==> src/rtl/cpu_run_controller.sv <==
// Run controller for the single-cycle MIPS core: loads a program into imem,
// lets the core run, and stops it on halt, PC overrun or watchdog expiry.
module cpu_run_controller #(
   parameter int          ADDR_W     = 6,
   parameter int          MAX_CYCLES = 1024,
   parameter logic [31:0] HALT_INSTR = 32'hFFFF_FFFF
) (
   input  logic              clk,
   input  logic              reset,
   input  logic              start,
   input  logic              load_valid,
   input  logic [31:0]       load_data,
   input  logic              load_last,
   output logic              load_ready,
   output logic              imem_we,
   output logic [ADDR_W-1:0] imem_addr,
   output logic [31:0]       imem_wdata,
   output logic              core_reset,
   output logic              core_run,
   input  logic [31:0]       core_pc,
   input  logic [31:0]       core_instr,
   output logic              busy,
   output logic              done,
   output logic [1:0]        halt_cause,
   output logic [31:0]       instr_count
);

   typedef enum logic [2:0] {
      S_IDLE    = 3'd0,
      S_LOAD    = 3'd1,
      S_RELEASE = 3'd2,
      S_RUN     = 3'd3,
      S_HALTED  = 3'd4
   } state_e;

   localparam logic [ADDR_W-1:0] WCNT_LAST = {ADDR_W{1'b1}};
   localparam logic [31:0]       MAX_CNT   = 32'(MAX_CYCLES);

   state_e            state_q, state_d;
   logic [ADDR_W-1:0] wcnt_q, wcnt_d;
   logic [ADDR_W:0]   load_count_q, load_count_d;
   logic [31:0]       instr_count_q, instr_count_d;
   logic [1:0]        halt_cause_q, halt_cause_d;
   logic              imem_we_q, imem_we_d;
   logic [ADDR_W-1:0] imem_addr_q, imem_addr_d;
   logic [31:0]       imem_wdata_q, imem_wdata_d;

   logic halt_hit_s;
   logic overrun_s;
   logic watchdog_s;

   // Byte-address compare against load_count*4 is equivalent to a word compare.
   assign halt_hit_s = (core_instr == HALT_INSTR);
   assign overrun_s  = (core_pc >= {{(32-ADDR_W-3){1'b0}}, load_count_q, 2'b00});
   assign watchdog_s = (instr_count_q == MAX_CNT);

   // State and datapath registers
   always_ff @(posedge clk) begin
      if (reset) begin
         state_q       <= S_IDLE;
         wcnt_q        <= {ADDR_W{1'b0}};
         load_count_q  <= {(ADDR_W+1){1'b0}};
         instr_count_q <= 32'd0;
         halt_cause_q  <= 2'b00;
         imem_we_q     <= 1'b0;
         imem_addr_q   <= {ADDR_W{1'b0}};
         imem_wdata_q  <= 32'd0;
      end else begin
         state_q       <= state_d;
         wcnt_q        <= wcnt_d;
         load_count_q  <= load_count_d;
         instr_count_q <= instr_count_d;
         halt_cause_q  <= halt_cause_d;
         imem_we_q     <= imem_we_d;
         imem_addr_q   <= imem_addr_d;
         imem_wdata_q  <= imem_wdata_d;
      end
   end

   // Next-state and next-datapath logic
   always_comb begin
      state_d       = state_q;
      wcnt_d        = wcnt_q;
      load_count_d  = load_count_q;
      instr_count_d = instr_count_q;
      halt_cause_d  = halt_cause_q;
      imem_we_d     = 1'b0;
      imem_addr_d   = imem_addr_q;
      imem_wdata_d  = imem_wdata_q;
      case (state_q)
         S_IDLE: begin
            if (start) begin
               state_d = S_LOAD;
               wcnt_d  = {ADDR_W{1'b0}};
            end else begin
               state_d = S_IDLE;
            end
         end
         S_LOAD: begin
            if (load_valid) begin
               imem_we_d    = 1'b1;
               imem_addr_d  = wcnt_q;
               imem_wdata_d = load_data;
               wcnt_d       = wcnt_q + {{(ADDR_W-1){1'b0}}, 1'b1};
               // Full memory ends the load even without load_last.
               if (load_last || (wcnt_q == WCNT_LAST)) begin
                  state_d      = S_RELEASE;
                  load_count_d = {1'b0, wcnt_q} + {{ADDR_W{1'b0}}, 1'b1};
               end else begin
                  state_d = S_LOAD;
               end
            end else begin
               state_d = S_LOAD;
            end
         end
         S_RELEASE: begin
            state_d       = S_RUN;
            instr_count_d = 32'd0;
         end
         S_RUN: begin
            if (halt_hit_s) begin
               state_d      = S_HALTED;
               halt_cause_d = 2'b01;
            end else if (overrun_s) begin
               state_d      = S_HALTED;
               halt_cause_d = 2'b10;
            end else if (watchdog_s) begin
               state_d      = S_HALTED;
               halt_cause_d = 2'b11;
            end else begin
               instr_count_d = instr_count_q + 32'd1;
            end
         end
         S_HALTED: begin
            if (start) begin
               state_d      = S_LOAD;
               wcnt_d       = {ADDR_W{1'b0}};
               halt_cause_d = 2'b00;
            end else begin
               state_d = S_HALTED;
            end
         end
         default: begin
            state_d = S_IDLE;
         end
      endcase
   end

   // State-decoded outputs; core_run is gated by the same stop conditions
   always_comb begin
      core_reset = 1'b1;
      core_run   = 1'b0;
      load_ready = 1'b0;
      busy       = 1'b0;
      done       = 1'b0;
      case (state_q)
         S_IDLE: begin
            core_reset = 1'b1;
         end
         S_LOAD: begin
            load_ready = 1'b1;
            busy       = 1'b1;
         end
         S_RELEASE: begin
            busy = 1'b1;
         end
         S_RUN: begin
            core_reset = 1'b0;
            busy       = 1'b1;
            core_run   = ~(halt_hit_s | overrun_s | watchdog_s);
         end
         S_HALTED: begin
            core_reset = 1'b0;
            done       = 1'b1;
         end
         default: begin
            core_reset = 1'b1;
         end
      endcase
   end

   assign imem_we     = imem_we_q;
   assign imem_addr   = imem_addr_q;
   assign imem_wdata  = imem_wdata_q;
   assign halt_cause  = halt_cause_q;
   assign instr_count = instr_count_q;

endmodule

==> config.mk <==
export PLATFORM = ihp-sg13g2
export DESIGN_NAME = cpu_run_controller
export DESIGN_NICKNAME = d
export VERILOG_FILES = /design/src/rtl/cpu_run_controller.sv
export SDC_FILE = /design/constraint.sdc
export NUM_CORES = 1
export LEC_CHECK = 0
export BUFFER_PORTS_ARGS = -buffer_cell sg13g2_buf_2
export CAP_MARGIN = 20
export CORE_MARGIN = 24
export CORE_UTILIZATION = 40
export DETAILED_ROUTE_END_ITERATION = 8
export GPL_TIMING_DRIVEN = 0
export PLACE_DENSITY_LB_ADDON = 0.12
export SYNTH_ARGS = -nofsm -noshare
export SYNTH_HDL_FRONTEND = slang
export SYNTH_SLANG_ARGS = --single-unit
==> constraint.sdc <==
create_clock -name clk -period 2 [get_ports clk]
set_clock_uncertainty 0.2 [all_clocks]
set_input_delay 0.1 -clock clk [delete_from_list [all_inputs] [get_ports clk]]
set_output_delay 0.1 -clock clk [all_outputs]
set_load 0.05 [all_outputs]
==> results.md, run 1 <==
- Violated checks: max-fanout violations
- Critical path fanouts, max: 6
- WP data arrival: 1.91 ns
- Internal: 3820 uW
- Final count of pins violating max slew: 0
- Setup TNS: 0 ns
- Hold Crit Class: primary input to register
- Pwr/cell area: 367 nW/um2
- Worst slew margin: 86.5%
- Seq/Total Area, Yosys: 50.8%
- Worst-Skew Late Latency: 0.29 ns
- Die height: 195 um
- First-pass DRT Iterations: 4
- Metal4 WL post-DR: 511 um
- Fin crit share: 96.9%
- Final setup viols: 0
- GR Overflow Total: 0
- Setup crit end kind: register
- Synth cell types: 32
- Mapped Area: 8590 um2
- Fin worst setup slack: 0.0617 ns
- Total Routing Usage GR: 8.11%
- Combinational group share of total power: 7.9%
- Largest net degree at the start of global routing: 17
- Max-Cap Viols: 0
- Via density: 5.28
- Worst-path clk slew: 0.03 ns
- Clk root buf: buf_8
- Top-count cell post-synth: nand2_1
- Core ar.: 21,000 um2
- Final core occ: 59.7%
- Clk sinks: 89
- CTS tree: built
- Metal2 wire length: 12,500 um
- Fraction of layout cells with a size suffix above 1: 24.8%
- Status: finished with violations
- Vias in the first global route: 4,915
- Register area: 4370 um2
- Sequential power share: 53.7%
- Area occupied by multi-input gates: 3860 um2
- DP HPWL: 18,700 um
- Critical setup path kind: register to register
- Initial antenna violation count: 0
- Die width: 195 um
- # diodes: 0
- Most frequent cells after synthesis: 107 x nand2_1, 89 x dfrbpq_1, 66 x a21oi_1, 46 x nor2_1, 32 x buf_1
- Row cnt: 38
- Max frequency: 0.516 GHz
- IO Pins: 179
- Drt first-iter violations: 271
- Worst setup SP type: register
- Number of synthesis warnings: 1
- Biggest area consumer among synthesized cells: dfrbpq_1
- Leakage power: 0.606 uW
- Global-route wire length before repair: 35,200 um
- Mapped Cells: 552
- Initial Utilization: 40.8%
- Area contributors post-synth: dfrbpq_1 51%, nand2_1 9.0%, a21oi_1 7.0%, nor2_1 3.9%, nand4_1 2.8%
- Hold Fails Final Rpt: 0
- Fillers: 1,148
- Top layer in use: Metal4
- Seq cells post-synth: 89
- Routed wire per std cell: 25.5 um
- VDD IR max: 4260 uV
- Dpl ws: -0.346 ns
- Well tap count: 0
- Die area: 37,800 um2
- Hold_ws: 0.0163 ns
- H-tree Lvls: 4
- Slew of the pin with the lowest slew margin: 0.339 ns
- Remaining DRCs: 0
- Post-Syn Area per Cell: 15.6 um2
- Area Overhead vs Synth: 46.3%
- Top FF cell, synth: dfrbpq_1
- Min Clock Period, post-route: 1.94 ns
- Switching share of power: 17.1%
- ANT nets after route: 0
- DR vias: 4,801
- Net count reported at finish: 1,006
- Net Sw Power: 786 uW
- Gpl congestion: 0.611
- Metal3 wire length: 10,200 um
- DRT Wirelength: 23,300 um
- Clk buf depth: 2
- Post-synth top area share: 50.8%
- CTS Buf Count: 17
- Port Buffers: 176
- Clock power share: 38.4%
- Req. time, crit path: 1.97 ns
- Max-fanout violation count: 1
==> sequential cells by signal (all words and copies together) (netlist names) <==
register / count
instr_count: 32
wcnt_q: 6
imem_addr: 6
load_count_q: 7
imem_we: 1
imem_wdata: 32
halt_cause: 2
state_q: 3
==> cell usage in the layout, fill, tap and decap left out, types with 17 or more instances in the layout <==
master         synthesis  layout
tiehi                  1      89
buf_2                  2     181
nand4_1               22      22
and2_1                22      22
nand2_1              107     107
buf_1                 32      60
nand2b_1              17      17
dfrbpq_1              89      85
dlygate4sd3_1          0      36
nor2_1                46      46
inv_1                 17      24
nand3_1               21      21
a21oi_1               66      66
==> layout make-up <==
type / count / share of cell area (%)
Buffer: 38 / 2.67
Inverter: 17 / 0.736
Clock buffer: 17 / 5.96
Multi-Input combinational cell: 407 / 30.7
Timing Repair Buffer: 246 / 19.7
Clock inverter: 7 / 0.303
Tie cell: 89 / 5.14
Sequential cell: 89 / 34.8
==> repair_timing <==
action,4_1_cts,5_1_grt
hold buffers,36,0
resized for setup,8,14
setup buffers,4,5
hold endpoints to repair,46,0
endpoints found under the setup margin,24,36
pin swaps,6,12
==> final timing paths <==
path,startpoint,endpoint,slack (ns),cells past startpoint
worst max-delay path,instr_count[6],instr_count[31],0.06,8
worst min-delay path,core_pc[30],halt_cause[0],0.02,7
worst max register to register,instr_count[6],instr_count[31],0.06,8
worst min register to register,imem_wdata[23],imem_wdata[23],0.10,2
==> stage by stage <==
stage / area (um2) / total power [uW] / instances
finish: 12600 / 4610 / 910
floorplan: 9230 / 2660 / 640
CTS: 12500 / 4630 / 905
global placement: 10800 / 2790 / 816
detailed placement: 11000 / 2810 / 841
global route: 12600 / 4740 / 910
==> cell families (layout without fill, tap and decap cells) <==
group	count (synthesis)	after routing	synth area share, %
xor+xnor	12	12	2.03
simple gates	291	291	29.7
flops	89	89	50.8
mux	9	9	1.90
other cells	1	89	0.0845
buf+inv	55	325	4.99
compound gates	95	95	10.6
==> layer usage <==
| layer | vias to the layer above | global-route usage [%] |
|---|---|---|
| Metal4 | 0 | 0.0803 |
| Metal3 | 76 | 12.8 |
| Metal5 | - | 0 |
| Metal2 | 2146 | 20.4 |
| Metal1 | 2579 | - |
==> power groups by stage <==
stage,registers (uW),clock network [uW],logic (uW)
CTS,2470,1800,361
floorplan,2540,0,124
finish,2470,1770,366
global route,2480,1860,400
global placement,2490,0,296
detailed placement,2490,0,316
==> critical path, stage by stage, from the launching register on <==
cell and delay [ns]:
dfrbpq_1 0.23, nand4_1 0.23, nor4_2 0.25, nand4_1 0.24, nor3_2 0.15, nand4_1 0.13
buf_2 0.14, nor3_2 0.08, mux2_1 0.18
(Power assumes the default switching activity.)
==> run 2, diff against run 1 <==
Settings changed: SETUP_SLACK_MARGIN from default to 0.4.
==> run 2 against run 1 <==
Compared with the run above: the run still ends with max-fanout violations unresolved; setup slack improved by 0.064 ns; global-route usage increased by 0.48 points; fmax increased by 3.4%; wire length increased by 7.8%; total power increased by 1.9%; via count increased by 6.4%; utilization increased by 4.8 points; register-to-register slack improved by 0.06 ns; cell area increased by 8.0%; sequential cell count unchanged; non-clock buffer count increased by 52; critical endpoint is now instr_count[18].
==> results.md, run 2 (synthesis gave the netlist of run 1 again) <==
- Die width: 195 um (unchanged)
- Min Clock Period, post-route: 1.87 ns (-0.0636 ns)
- Worst slew margin: 89.4% (+2.9 points)
- Worst Min Path Start: core_instr[11]
- GR Overflow Total: 0 (unchanged)
- Status: finished with violations
- Placed cells: 841 (unchanged)
- Net count reported at finish: 1,058 (+5.2%)
- Fin crit share: 93.7% (-3.2 points)
- IO Pins: 179 (unchanged)
- Cells on worst reg2reg path: 10 (+2)
- R2R Setup Slk: 0.13 ns (+0.06 ns)
- Initial antenna violation count: 0 (unchanged)
- First-pass DRT Iterations: 5 (+1)
- Critical setup path kind: register to register
- RSZ-0062 raised after global routing: yes
- Worst-path clk slew: 0.03 ns (about the same)
- WP buf/inv: 4 (+3)
- Worst Hold Depth: 6 (-1)
- Pwr/cell area: 346 nW/um2 (-5.7%)
- Port Buffers: 176 (unchanged)
- Finished Layout Cells: 970 (+6.6%)
- Core ar.: 21,000 um2 (unchanged)
- Fin worst setup slack: 0.125 ns (+0.0636 ns)
- Critical path's slowest cell: nand4_1
- CTS tree: built
- Area Overhead vs Synth: 58.0%
- Remaining DRCs: 0 (unchanged)
- Drt first-iter violations: 275 (+1.5%)
- WP data arrival: 1.86 ns (-0.05 ns)
- RR Endpoint: instr_count[18]
- Clk sinks: 89 (unchanged)
- DRT Wirelength: 25,100 um (+7.8%)
- Max-Cap Viols: 0 (unchanged)
- Final count of pins violating max slew: 0 (unchanged)
- Worst-path cell chain: nand4_1, buf_2, buf_1, nor3_2, nand4_1, nor3_2, buf_2, buf_8, nand3_1, mux2_1
- Setup crit end kind: register
- Worst Setup SP: instr_count[5]
- CTS Buf Count: 17 (unchanged)
- Final setup viols: 0 (unchanged)
- Commonest non-fill, non-tap cell in the layout: buf_2
- Worst setup SP type: register
- Clk root buf: buf_8
- DP HPWL: 18,900 um (+0.71%)
- Hold Crit Class: primary input to register
- Hold-critical path endpoint: halt_cause[0]
- Hold Fails Final Rpt: 0 (unchanged)
- Die area: 37,800 um2 (unchanged)
- # diodes: 0 (unchanged)
- Max-fanout violation count: 1 (unchanged)
- Top delay family on crit path: simple AND/OR/NAND/NOR gates
- Dpl ws: -0.315 ns (+0.0318 ns)
- Leakage power: 0.572 uW (-5.7%)
- Well tap count: 0 (unchanged)
- Violated checks: max-fanout violations
- Initial Utilization: 40.8% (unchanged)
- Routed wire per std cell: 25.8 um (+1.1%)
- H-tree Lvls: 4 (unchanged)
- VDD IR max: 4740 uV (+11%)
- Die height: 195 um (unchanged)
- Largest stage delay, worst path: 0.28 ns (+0.03 ns)
- Slew of the pin with the lowest slew margin: 0.265 ns (-0.0739 ns)
- R2R Path Start: instr_count[5]
- Hold_ws: 0.0483 ns (+0.0320 ns)
- Req. time, crit path: 1.99 ns (+0.02 ns)
- DR vias: 5,108 (+6.4%)
- Global-route wire length before repair: 37,300 um (+5.8%)
- Largest net degree at the start of global routing: 17 (unchanged)
- Most frequent cells in the layout: 200 x buf_2, 106 x nand2_1, 89 x tiehi
- Max frequency: 0.533 GHz (+3.4%)
- ANT nets after route: 0 (unchanged)
- Total Routing Usage GR: 8.58% (+0.48 points)
- Vias in the first global route: 5,106 (+3.9%)
- Row cnt: 38 (unchanged)
- Fraction of layout cells with a size suffix above 1: 31.5% (+6.7 points)
- Via density: 5.27 (-0.19%)
- Critical path fanouts, max: 6 (unchanged)
- Gpl congestion: 0.611 (about the same)
- Clk buf depth: 2 (unchanged)
- Worst-Skew Late Latency: 0.30 ns (about the same)
run 2: layout make-up:
class | count | area, um2
flip-flops and latches | 89 | 4410
clock inverters | 7 | 38.1
repair buffers | 298 | 3220
clock buffers | 25 | 807
multi-input cells | 407 | 3990
inverters | 17 | 92.5
plain buffers | 38 | 376
tie cells | 89 | 646
fillers | 1048 | 7450
run 2: worst max path at each step:
| stage | endpoint | slack, ns | cells past startpoint |
|---|---|---|---|
| 2_1_floorplan | instr_count[31] | 0.17 | 9 |
| 5_1_grt | core_run | 0.006 | 9 |
| 4_1_cts | core_run | 0.17 | 9 |
| 3_3_place_gp | instr_count[30] | -0.006 | 8 |
| 6_report | instr_count[18] | 0.13 | 10 |
| 3_5_place_dp | instr_count[4] | -0.31 | 12 |
run 2: through the flow:
stage,total power (uW),TNS (ns),util [%],area [um2]
6_report,4700,0,64.6,13600
5_1_grt,4850,0,64.6,13600
4_1_cts,4710,0,62.2,13100
3_5_place_dp,2810,-2.30,52.7,11100
3_3_place_gp,2790,-0.00872,51.8,10900
2_1_floorplan,2670,0,-,9310
run 2: metal layers:
metal   GRT usage, %  routed length (um)  vias to the layer above
Metal2          22.6               14200                     2297
Metal4             0                 573                        0
Metal5             0                   0                        -
Metal3          12.8               10300                      117
Metal1             -                   -                     2694
run 2: timing repair:
action,4_1_cts,5_1_grt
endpoints found under the setup margin,76,79
setup buffers,37,24
hold buffers,36,0
gates resized for setup,49,49
hold endpoints to repair,46,0
gates cloned,0,0
pin swaps,26,33
run 2: worst register-to-register path, delay by kind of cell, from the launching register on:
kind	cells	stage delay (ns)
buffers and inverters	4	0.40
DFF	1	0.20
muxes	1	0.16
and+or+nand+nor	5	0.80
run 2: where the power goes:
part,switching (uW),internal [uW]
Clock,577,1250
Sequential,11.8,2460
Combinational,221,170
Total,810,3880
==> run 3, diff against run 2 <==
--- a/config.mk
+++ b/config.mk
@@ -14,2 +14,3 @@
 export PLACE_DENSITY_LB_ADDON = 0.12
+export RECOVER_POWER = 25
 export SETUP_SLACK_MARGIN = 0.4
--- a/constraint.sdc
+++ b/constraint.sdc
@@ -4,2 +4,2 @@
 set_output_delay 0.1 -clock clk [all_outputs]
-set_load 0.05 [all_outputs]
+set_load 0.1 [all_outputs]
==> run 3 against run 2 <==
Compared with the run above: the run still ends with max-fanout violations unresolved; fmax shrank 1.8%; non-clock buffer count grew 3; sequential share of layout area shrank 0.90 points; global-route usage shrank 0.13 points; critical path type unchanged; highest routed layer unchanged.
==> results.md, run 3 (synthesis gave the netlist of run 1 again) <==
- Commonest non-fill, non-tap cell in the layout: buf_2
- Max-fanout violation count: 1 (unchanged)
- CTS Buf Count: 17 (unchanged)
- Leakage power: 0.555 uW (-3.0%)
- DRT Wirelength: 25,000 um (-0.28%)
- Die width: 195 um (unchanged)
- VDD IR max: 9070 uV (+91%)
- Worst slew margin: 82.0% (-7.5 points)
- Fraction of layout cells with a size suffix above 1: 31.3% (-0.27 points)
- Net count reported at finish: 1,061 (+0.28%)
- First-pass DRT Iterations: 5 (unchanged)
- ANT nets after route: 0 (unchanged)
- Dpl ws: -0.436 ns (-0.122 ns)
- Status: finished with violations
- # diodes: 0 (unchanged)
- Final core occ: 66.6% (+2.1 points)
- Req. time, crit path: 1.96 ns (-0.03 ns)
- Die height: 195 um (unchanged)
- Remaining DRCs: 0 (unchanged)
- Hold Fails Final Rpt: 0 (unchanged)
- Area Overhead vs Synth: 63.1%
- Initial Utilization: 40.8% (unchanged)
- Via density: 5.24 (-0.44%)
- Cells on worst reg2reg path: 12 (+2)
- CTS tree: built
- Setup crit end kind: register
- Slew of the pin with the lowest slew margin: 0.452 ns (+0.187 ns)
- Clk sinks: 89 (unchanged)
- Final count of pins violating max slew: 0 (unchanged)
- Cell Area, Placed: 11,200 um2 (+1.0%)
- Most frequent cells in the layout: 156 x buf_2, 112 x buf_1, 98 x nand2_1
- Total Routing Usage GR: 8.45% (-0.13 points)
- Vias in the first global route: 5,168 (+1.2%)
- Max frequency: 0.524 GHz (-1.8%)
- Die area: 37,800 um2 (unchanged)
- Largest net degree at the start of global routing: 17 (unchanged)
- Gpl congestion: 0.637 (+4.2%)
- DP HPWL: 19,000 um (+0.52%)
- GR Overflow Total: 0 (unchanged)
- H-tree Lvls: 4 (unchanged)
- Max-Cap Viols: 0 (unchanged)
- Final instance area: 14,000 um2 (+3.2%)
- Worst-path clk slew: 0.03 ns (about the same)
- Row cnt: 38 (unchanged)
- Hold Crit Class: primary input to register
- Pwr/cell area: 341 nW/um2 (-1.5%)
- Routed wire per std cell: 25.7 um (-0.49%)
- Port Buffers: 176 (unchanged)
- WP data arrival: 1.87 ns (about the same)
- Core ar.: 21,000 um2 (unchanged)
- Critical setup path kind: register to register
- DR vias: 5,096 (-0.23%)
- Critical path fanouts, max: 3 (-3)
- IO Pins: 179 (unchanged)
- Well tap count: 0 (unchanged)
- Fin crit share: 95.4% (+1.7 points)
- Worst Hold Depth: 6 (unchanged)
- Drt first-iter violations: 239 (-13%)
- Clk buf depth: 2 (unchanged)
- Worst-Skew Late Latency: 0.29 ns (about the same)
- Worst setup SP type: register
- Initial antenna violation count: 0 (unchanged)
- Fin worst setup slack: 0.0911 ns (-0.0342 ns)
- Final setup viols: 0 (unchanged)
- Min Clock Period, post-route: 1.91 ns (+0.0342 ns)
- Violated checks: max-fanout violations
- Clk root buf: buf_8
- Global-route wire length before repair: 37,000 um (-0.79%)
- RSZ-0062 raised after global routing: yes
run 3: metrics by stage:
stage	hold WS, ns	instances	total power, uW	TNS (ns)
after floorplan	0.00576	640	2730	0
after global placement	0.0708	816	2860	-0.129
after detailed placement	0.0734	841	2880	-6.10
after CTS	0.0239	952	4760	0
after global routing	0.0672	972	4920	-0.209
final	0.0536	972	4770	0
run 3: layout make-up:
class / count / area, um2
Buffer: 38 / 481
Clock buffer: 24 / 800
Clock inverter: 7 / 38.1
Fill cell: 1035 / 7020
Inverter: 17 / 92.5
Multi-Input combinational cell: 407 / 4070
Sequential cell: 89 / 4420
Tie cell: 89 / 646
Timing Repair Buffer: 301 / 3460
run 3: final timing paths:
kind                                         to  slack [ns]      startpoint
worst max register to register  instr_count[12]        0.09      state_q[0]
worst min-delay path              halt_cause[0]        0.05  core_instr[18]
worst max-delay path            instr_count[12]        0.09      state_q[0]
worst min register to register   imem_wdata[21]        0.10  imem_wdata[21]
run 3: layer usage:
| layer | routed length (um) | track usage (%) | vias to the layer above |
|---|---|---|---|
| Metal5 | 0 | 0 | - |
| Metal4 | 599 | 0 | 0 |
| Metal3 | 10600 | 13.3 | 96 |
| Metal1 | - | - | 2687 |
| Metal2 | 13800 | 21.4 | 2313 |
run 3: critical path, stage by stage (launching register included):
cell and delay (ns):
dfrbpq_2 0.19, nor2b_2 0.12, and3_1 0.15, nand4_1 0.10, buf_2 0.11, buf_1 0.07
buf_2 0.08, nor4_2 0.22, buf_1 0.13, buf_2 0.08, nand4_1 0.12, xor2_1 0.13
nor2_1 0.08
run 3: power by group:
part	internal (uW)	total, uW	switching, uW
registers	2460	2480	12.1
clock network	1250	1820	570
logic	193	480	287
total	3900	4770	869
run 3: repair_timing:
| action | CTS | global route |
|---|---|---|
| hold endpoints to repair | 46 | 0 |
| setup buffers | 44 | 20 |
| endpoints found under the setup margin | 76 | 79 |
| gates resized for setup | 58 | 76 |
| pin swaps | 36 | 22 |
| hold buffers | 36 | 0 |
